[src/rtl/index_histogram.sv]
// index_histogram: per-frame histogram of 3-bit leading-one indices.
// Accumulates FRAME_LEN accepted samples into eight saturating bins, then
// streams the eight bin counts out (bin 0..7), clearing each bin as its beat
// transfers, and returns to accumulating.
//
// Handshake semantics (both ports): a beat transfers on a rising edge where
// valid and ready are both high. A producer holds valid and its payload stable
// until the transfer; ready may change freely. rdy_src and vld_sink are never
// high together, so upstream and downstream transfers never share a cycle.
module index_histogram #(
  parameter int FRAME_LEN = 16,
  parameter int CNT_W     = 8
) (
  input  logic             clk,
  input  logic             rst,
  input  logic             vld_src,
  input  logic [2:0]       index_in,
  output logic             rdy_src,
  output logic             vld_sink,
  output logic [2:0]       bin_out,
  output logic [CNT_W-1:0] count_out,
  output logic             last_out,
  input  logic             rdy_sink
);

  typedef enum logic {
    ST_ACCUM = 1'b0,
    ST_DRAIN = 1'b1
  } state_t;

  localparam logic [15:0]      LAST_SMP = 16'(FRAME_LEN - 1);
  localparam logic [CNT_W-1:0] CNT_MAX  = '1;

  state_t           state_q, state_d;
  logic [CNT_W-1:0] bin_q [8];
  logic [CNT_W-1:0] bin_d [8];
  logic [15:0]      smp_q, smp_d;
  logic [2:0]       ptr_q, ptr_d;

  logic accept;
  logic xfer;
  logic frame_done;

  assign accept     = vld_src & rdy_src;
  assign xfer       = vld_sink & rdy_sink;
  assign frame_done = accept && (smp_q == LAST_SMP);

  // State register plus datapath flops; reset discards any partial frame/drain.
  always_ff @(posedge clk) begin
    if (rst) begin
      state_q <= ST_ACCUM;
      smp_q   <= '0;
      ptr_q   <= '0;
      for (int i = 0; i < 8; i++) begin
        bin_q[i] <= '0;
      end
    end else begin
      state_q <= state_d;
      smp_q   <= smp_d;
      ptr_q   <= ptr_d;
      for (int i = 0; i < 8; i++) begin
        bin_q[i] <= bin_d[i];
      end
    end
  end

  // Next-state: frame completion enters DRAIN, the bin-7 transfer leaves it.
  always_comb begin
    state_d = state_q;
    case (state_q)
      ST_ACCUM: if (frame_done) state_d = ST_DRAIN;
      ST_DRAIN: if (xfer && (ptr_q == 3'd7)) state_d = ST_ACCUM;
      default:  state_d = ST_ACCUM;
    endcase
  end

  // Output decode from registered state; rst gates rdy_src so nothing is
  // accepted while reset is asserted.
  always_comb begin
    rdy_src   = 1'b0;
    vld_sink  = 1'b0;
    bin_out   = '0;
    count_out = '0;
    last_out  = 1'b0;
    case (state_q)
      ST_ACCUM: rdy_src = ~rst;
      ST_DRAIN: begin
        vld_sink  = 1'b1;
        bin_out   = ptr_q;
        count_out = bin_q[ptr_q];
        last_out  = (ptr_q == 3'd7);
      end
      default: ;
    endcase
  end

  // Datapath: saturating bin increment on accept, bin clear on drain transfer.
  // accept and xfer are mutually exclusive, so the two updates never collide.
  always_comb begin
    bin_d = bin_q;
    smp_d = smp_q;
    ptr_d = ptr_q;
    if (accept) begin
      if (bin_q[index_in] != CNT_MAX) begin
        bin_d[index_in] = bin_q[index_in] + CNT_W'(1);
      end
      if (smp_q == LAST_SMP) begin
        smp_d = '0;
        ptr_d = '0;
      end else begin
        smp_d = smp_q + 16'd1;
      end
    end
    if (xfer) begin
      bin_d[ptr_q] = '0;
      ptr_d        = ptr_q + 3'd1;
    end
  end

endmodule

[config.mk]
export PLATFORM = ihp-sg13g2
export DESIGN_NAME = index_histogram
export DESIGN_NICKNAME = d
export VERILOG_FILES = /design/src/rtl/index_histogram.sv
export SDC_FILE = /design/constraint.sdc
export NUM_CORES = 1
export LEC_CHECK = 0
export BUFFER_PORTS_ARGS = -buffer_cell sg13g2_buf_1
export CORE_MARGIN = 17
export CORE_UTILIZATION = 50
export DETAILED_ROUTE_END_ITERATION = 7
export HOLD_SLACK_MARGIN = 0.12
export PLACE_DENSITY_LB_ADDON = 0.3
export REMOVE_ABC_BUFFERS = 1
export SETUP_SLACK_MARGIN = 0.05
export SLEW_MARGIN = 20
export SYNTH_ARGS = -nofsm -noshare
export SYNTH_HDL_FRONTEND = slang
export SYNTH_SLANG_ARGS = --single-unit
[constraint.sdc]
create_clock -name clk -period 2.1 [get_ports clk]
set_input_delay 0 -clock clk [delete_from_list [all_inputs] [get_ports clk]]
set_output_delay 0 -clock clk [all_outputs]
set_load 0.02 [all_outputs]
==> results.yml, run 1 <==
layout:
  drive_above_1_share_pct: 4.68
  finalNonFillerCells: 705
  syn_to_final_growth_pct: 13.1
  multiInputGateArea_um2: 4830
  nets: 702
  fill_cells: 987
  seq_area_um2: 4120
  diodes: 0
  final_cell_mix: "dfrbpq_1, tiehi, buf_1"
floorplan:
  core-area_um2: 18800
  die_y_um: 173
  io_pins: 21
  die_area_um2: 29800
  taps: 0
  initial_utilization_pct: 51.1
  die_w_um: 173
  rows: 36
pwr:
  clkPwrFrac_pct: 31.0
  p_seq_share_pct: 64.4
  switching_share_pct: 16.6
  power.switching_uw: 565
  power_density_nw_per_um2: 313
  ir_drop_v: 0.0160
  leakagePower_uw: 0.549
  intPower_uw: 2830
  comb_power_share_pct: 4.6
  power_uw: 3400
grt:
  grt_max_degree: 17
  grtUsageTotal_pct: 9.08
  antenna_found_initial: 0
  grt_pass1_vias: 4576
  grt_pass1_wl_mm: 30.5
  grt-ovfl-total: 0
place:
  portBuffers: 20
  dp_hpwl_mm: 14.8
  dp.cells: 670
  place.gp.congestion: 0.461
  post-place-ws_ns: 0.138
critical_path:
  crit_path_end_kind: "flip-flop"
  start_kind: "input pin"
  required_ns: 2.30
  worst-path-max-fanout: 8
  r2r_cells: 6
  cp.arrival_ns: 2.04
  cpPeakStageDelay_ns: 0.36
  critPathSlowestCell: "dlygate4sd3_1"
  r2r_slack_ns: 0.33
  cp_cell_sequence: "dlygate4sd3_1, buf_1, buf_1, inv_1, buf_1, a221oi_1, o21ai_1, and2_1, and3_1, buf_4, buf_8, o21ai_1, a21oi_1"
  path_common_cell: "buf_1"
  path_class: "in2reg"
drt:
  drc: 0
  wl_mm: 19.2
  route.metal4.wl_mm: 1.18
  drt_iter0_drc: 339
  ant_nets: 0
  wl_metal3_mm: 8.82
  firstDrtPassIters: 4
  via_per_inst: 6.45
  vias: 4545
  drt-metal2-wl_mm: 9.18
  wl_per_cell_um: 27.2
  top_layer_used: "Metal5"
run_status:
  status: "finished with violations"
  violations: "max-fanout violations"
worst_hold_path:
  min_path_type: "in2reg"
  whs_path_depth: 3
cts:
  cts-htree-levels: 4
  clk_path_buf_depth: 2
  path_clk_slew_ns: 0.04
  cts_sinks: 84
  cts_tree: "built"
  cts_root_buffer: "buf_4"
  clkLatencyLatePin_ns: 0.34
  numCtsBuffers: 17
timing:
  worst_slack_ns: 0.256
  finalCritPeriodShare_pct: 87.8
  worst_slew_pin_slew_ns: 0.468
  slew-limit-headroom_pct: 81.3
  setup_violations: 0
  fanout_violations: 1
  fin_skew_ns: 0.00721
  max_freq_mhz: 542
  grt_setup_unrepaired: "no"
  fin_crit_ns: 1.84
  finalSetupTns_ns: 0
  slew_violations: 0
  hold_viol_final: 0
synth:
  synth.distinct_cells: 32
  synth_seq_cells: 84
  synth_ff_type: "dfrbpq_1"
  syn_avg_cell_area_um2: 16.9
  yosys_warnings: 1
  synth_top_area_share_pct: 42.9
  synthTopCellsByArea: "dfrbpq_1, mux4_1, mux2_1, a21oi_1, o21ai_1"
  netlist_instances: 568
  syn-cell-area_um2: 9600
  ys_seq_area_share_pct: 42.9
  synth_top_cell_by_area: "dfrbpq_1"
flow_run:
  drv_cap: 0
==> worst max-delay path: cells and delay by family <==
family,cells,cell delay [ns]
buffers and inverters,7,1.18
AND/OR/NAND/NOR,2,0.39
AO/OA/AOI/OAI,4,0.44
==> metrics by stage <==
stage / hold slack, ns / cell area, um^2 / utilization, %
after floorplan: 0.0527 / 9690 / -
after global placement: 0.274 / 10300 / 54.8
after detailed placement: 0.280 / 10300 / 54.8
after CTS: 0.122 / 10800 / 57.7
after global routing: 0.132 / 10900 / 57.8
final: 0.121 / 10900 / 57.8
==> synth_stat cells (5+ instances only) <==
cell      count
mux4_1       22
a22oi_1       7
nor3_1       21
a21oi_1      52
inv_1        26
nand3b_1      9
buf_4         6
o21ai_1      42
and3_1        5
a21o_1        8
nand2_1      33
a221oi_1     13
dfrbpq_1     84
and2_1       34
buf_2        13
nor2_1       39
nand2b_1      6
xor2_1        6
nand4_1      10
xnor2_1      12
buf_1        30
mux2_1       36
nand3_1      31
nor2b_1       6
==> sequential cells by signal, indices dropped and copies added (netlist names) <==
| signal | cells |
|---|---|
| bin_q | 64 |
| ptr_q | 3 |
| smp_q | 16 |
| state_q | 1 |
==> path summary, 6_finish.rpt <==
| path | from | end |
|---|---|---|
| max | index_in[1] | bin_q[48] |
| min reg2reg | smp_q[15] | smp_q[15] |
| min | index_in[2] | bin_q[39] |
| max reg2reg | state_q | bin_q[31] |
==> metal layers <==
metal / global-route usage, % / vias up
Metal5: 0 / -
Metal4: 0.0767 / 2
Metal3: 14.9 / 162
Metal2: 22.1 / 2097
Metal1: - / 2284
==> power groups by stage <==
stage / combinational, uW / clock [uW] / sequential [uW]
floorplan: 86.7 / 0 / 2210
global placement: 144 / 0 / 2210
detailed placement: 147 / 0 / 2210
CTS: 152 / 1070 / 2190
global route: 172 / 1150 / 2180
finish: 157 / 1050 / 2190
==> cell families (layout without fill, tap and decap cells) <==
logic type / after synthesis / after routing / share of synthesized area [%]
mux: 58 / 58 / 15.5
flops: 84 / 84 / 42.9
xor+xnor: 18 / 18 / 2.72
simple gates: 206 / 206 / 19.3
compound gates: 122 / 122 / 12.7
buf+inv: 79 / 133 / 6.86
other cells: 1 / 84 / 0.0756
==> timing repair <==
action | 4_1_cts | 5_1_grt
hold buffers | 5 | 0
gates resized for setup | 0 | 1
endpoints found under the hold margin | 9 | 0
endpoints found under the setup margin | 0 | 36
setup buffers | 0 | 1
==> area by class of cell <==
type	instances	area share, %
clock buffer	17	3.61
inverter	26	1.30
tie	84	5.61
multi-input combinational	404	44.5
timing repair buffer	78	6.53
sequential	84	37.9
clock inverter	12	0.601
(Power assumes the default switching activity.)
==> inputs of run 2 (changes only) <==
Settings changed: CORE_ASPECT_RATIO from default to 1.25.
==> run 2 against run 1 <==
Effect of this change: the flow still finishes with violations (max-fanout violations); routed wire length increased by 2.4%; flip-flop and latch count unchanged; via count increased by 2.8%; global-route usage increased by 0.23 points; sequential share of layout area decreased by 0.97 points; critical path depth decreased by 5; hold slack improved by 0.026 ns; total power increased by 19%; combinational power decreased by 3%; critical path type is now reg2reg.
==> results.yml, run 2 (synthesis gave the netlist of run 1 again) <==
cts:
  clk_path_buf_depth: 2
  path_clk_slew_ns: 0.03
  cts_setup_buffers: 0
  cts_root_buffer: "buf_8"
  cts_tree: "built"
  clkLatencyLatePin_ns: 0.30
  cts-htree-levels: 4
  cts_sinks: 84
  numCtsBuffers: 17
drt:
  drt-metal2-wl_mm: 10.4
  drt_iter0_drc: 366
  vias: 4672
  ant_nets: 0
  wl_mm: 19.7
  wl_metal3_mm: 7.45
  firstDrtPassIters: 4
  via_per_inst: 6.64
  drc: 0
  wl_per_cell_um: 27.9
  route.metal4.wl_mm: 1.83
pwr:
  leakagePower_uw: 0.526
  power_uw: 4030
  power_density_nw_per_um2: 362
  ir_drop_v: 0.00526
flow_run:
  drv_cap: 0
floorplan:
  io_pins: 21
  die_area_um2: 29800
  die_w_um: 158
  rows: 40
  die_y_um: 189
  taps: 0
  core-area_um2: 18700
  initial_utilization_pct: 51.5
run_status:
  status: "finished with violations"
  violations: "max-fanout violations"
layout:
  regMostFlops: "bin_q"
  seq_area_um2: 4120
  final_cell_mix: "dfrbpq_1, tiehi, buf_1"
  drive_above_1_share_pct: 3.98
  largest_register_ff_count: 64
  nets: 701
  syn_to_final_growth_pct: 16.1
  top_regs: "bin_q (64), smp_q (16), ptr_q (3)"
  fill_cells: 979
  multiInputGateArea_um2: 4820
  fin_util_pct: 59.8
  diodes: 0
  finalNonFillerCells: 704
timing:
  slew-limit-headroom_pct: 82.7
  finalSetupTns_ns: 0
  max_freq_mhz: 569
  setup_violations: 0
  fanout_violations: 1
  hold_viol_final: 0
  grt_setup_unrepaired: "no"
  fin_crit_ns: 1.76
  worst_slew_pin_slew_ns: 0.433
  slew_violations: 0
  finalCritPeriodShare_pct: 83.7
  fin_skew_ns: 0.00707
grt:
  grt-ovfl-total: 0
  grt_pass1_vias: 4626
  grt_max_degree: 17
  grt_pass1_wl_mm: 31.4
  grtUsageTotal_pct: 9.31
  antenna_found_initial: 0
critical_path:
  r2r_cells: 8
  endpoint: "bin_q[43]"
  worst-path-max-fanout: 8
  startpoint: "bin_q[48]"
  required_ns: 2.27
  r2r-end: "bin_q[43]"
  path_class: "reg2reg"
  rr_startpoint: "bin_q[48]"
  cp.arrival_ns: 1.93
  start_kind: "flip-flop"
  crit_path_end_kind: "flip-flop"
  r2r_slack_ns: 0.34
worst_hold_path:
  min_path_type: "in2reg"
place:
  dp.cells: 671
  dp_hpwl_mm: 15.4
  portBuffers: 20
  place.gp.congestion: 0.481
==> run 2: cell count changes in the layout (fill, tap and decap cells not counted) <==
| cell | previous run | this run |
|---|---|---|
| buf_1 | 62 | 66 |
| nor4_1 | 3 | 4 |
| dlygate4sd3_1 | 5 | 4 |
| buf_16 | 0 | 16 |
| buf_8 | 21 | 3 |
| nor4_2 | 2 | 1 |
| buf_2 | 5 | 3 |
==> run 2: final cells by class <==
type                       count  share of cell area [%]
sequential                    84                    36.9
multi-input combinational    404                    43.2
tie                           84                    5.47
timing repair buffer          77                    5.81
clock buffer                  17                    6.72
clock inverter                12                   0.586
inverter                      26                    1.27
==> run 2: worst min-delay path by stage <==
stage | depth (start not counted) | from | slack, ns | to
2_1_floorplan | 1 | rst | 0.05 | ptr_q[1]
3_3_place_gp | 4 | vld_src | 0.30 | smp_q[0]
3_5_place_dp | 2 | bin_q[41] | 0.30 | bin_q[41]
4_1_cts | 3 | index_in[2] | 0.13 | bin_q[63]
5_1_grt | 3 | index_in[2] | 0.16 | bin_q[63]
6_report | 3 | index_in[2] | 0.15 | bin_q[63]
==> run 2: layer usage <==
metal	up-vias	part of all wire [%]	global-route usage [%]
Metal1	2291	-	-
Metal2	2137	53	25.3
Metal3	242	38	12.7
Metal4	2	9.3	0.367
Metal5	-	0.015	0
==> run 2: through the flow <==
| step | hold slack, ns | worst slack (ns) | area (um^2) |
|---|---|---|---|
| global route | 0.162 | 0.228 | 11200 |
| floorplan | 0.0527 | -0.270 | 9690 |
| global placement | 0.299 | 0.252 | 10300 |
| CTS | 0.125 | 0.381 | 11200 |
| detailed placement | 0.300 | 0.221 | 10300 |
| finish | 0.147 | 0.341 | 11200 |
==> run 2: repair_timing <==
action / CTS / global route
endpoints found under the setup margin: 0 / 0
resized for setup: 0 / 0
hold buffers: 4 / 0
hold endpoints to repair: 12 / 0
==> run 2: power breakdown <==
part	switching [uW]	total, uW	internal, uW
registers	6.93	2190	2180
clock network	533	1690	1160
logic	95.8	153	57.0
total	635	4030	3400
==> run 2: critical path, stage by stage (launching register included) <==
cell	delay, ns
dfrbpq_1	0.22
mux2_1	0.12
a22oi_1	0.05
nand2b_1	0.13
a221oi_1	0.27
buf_1	0.19
xnor2_1	0.38
nand3_1	0.18
a21oi_1	0.09
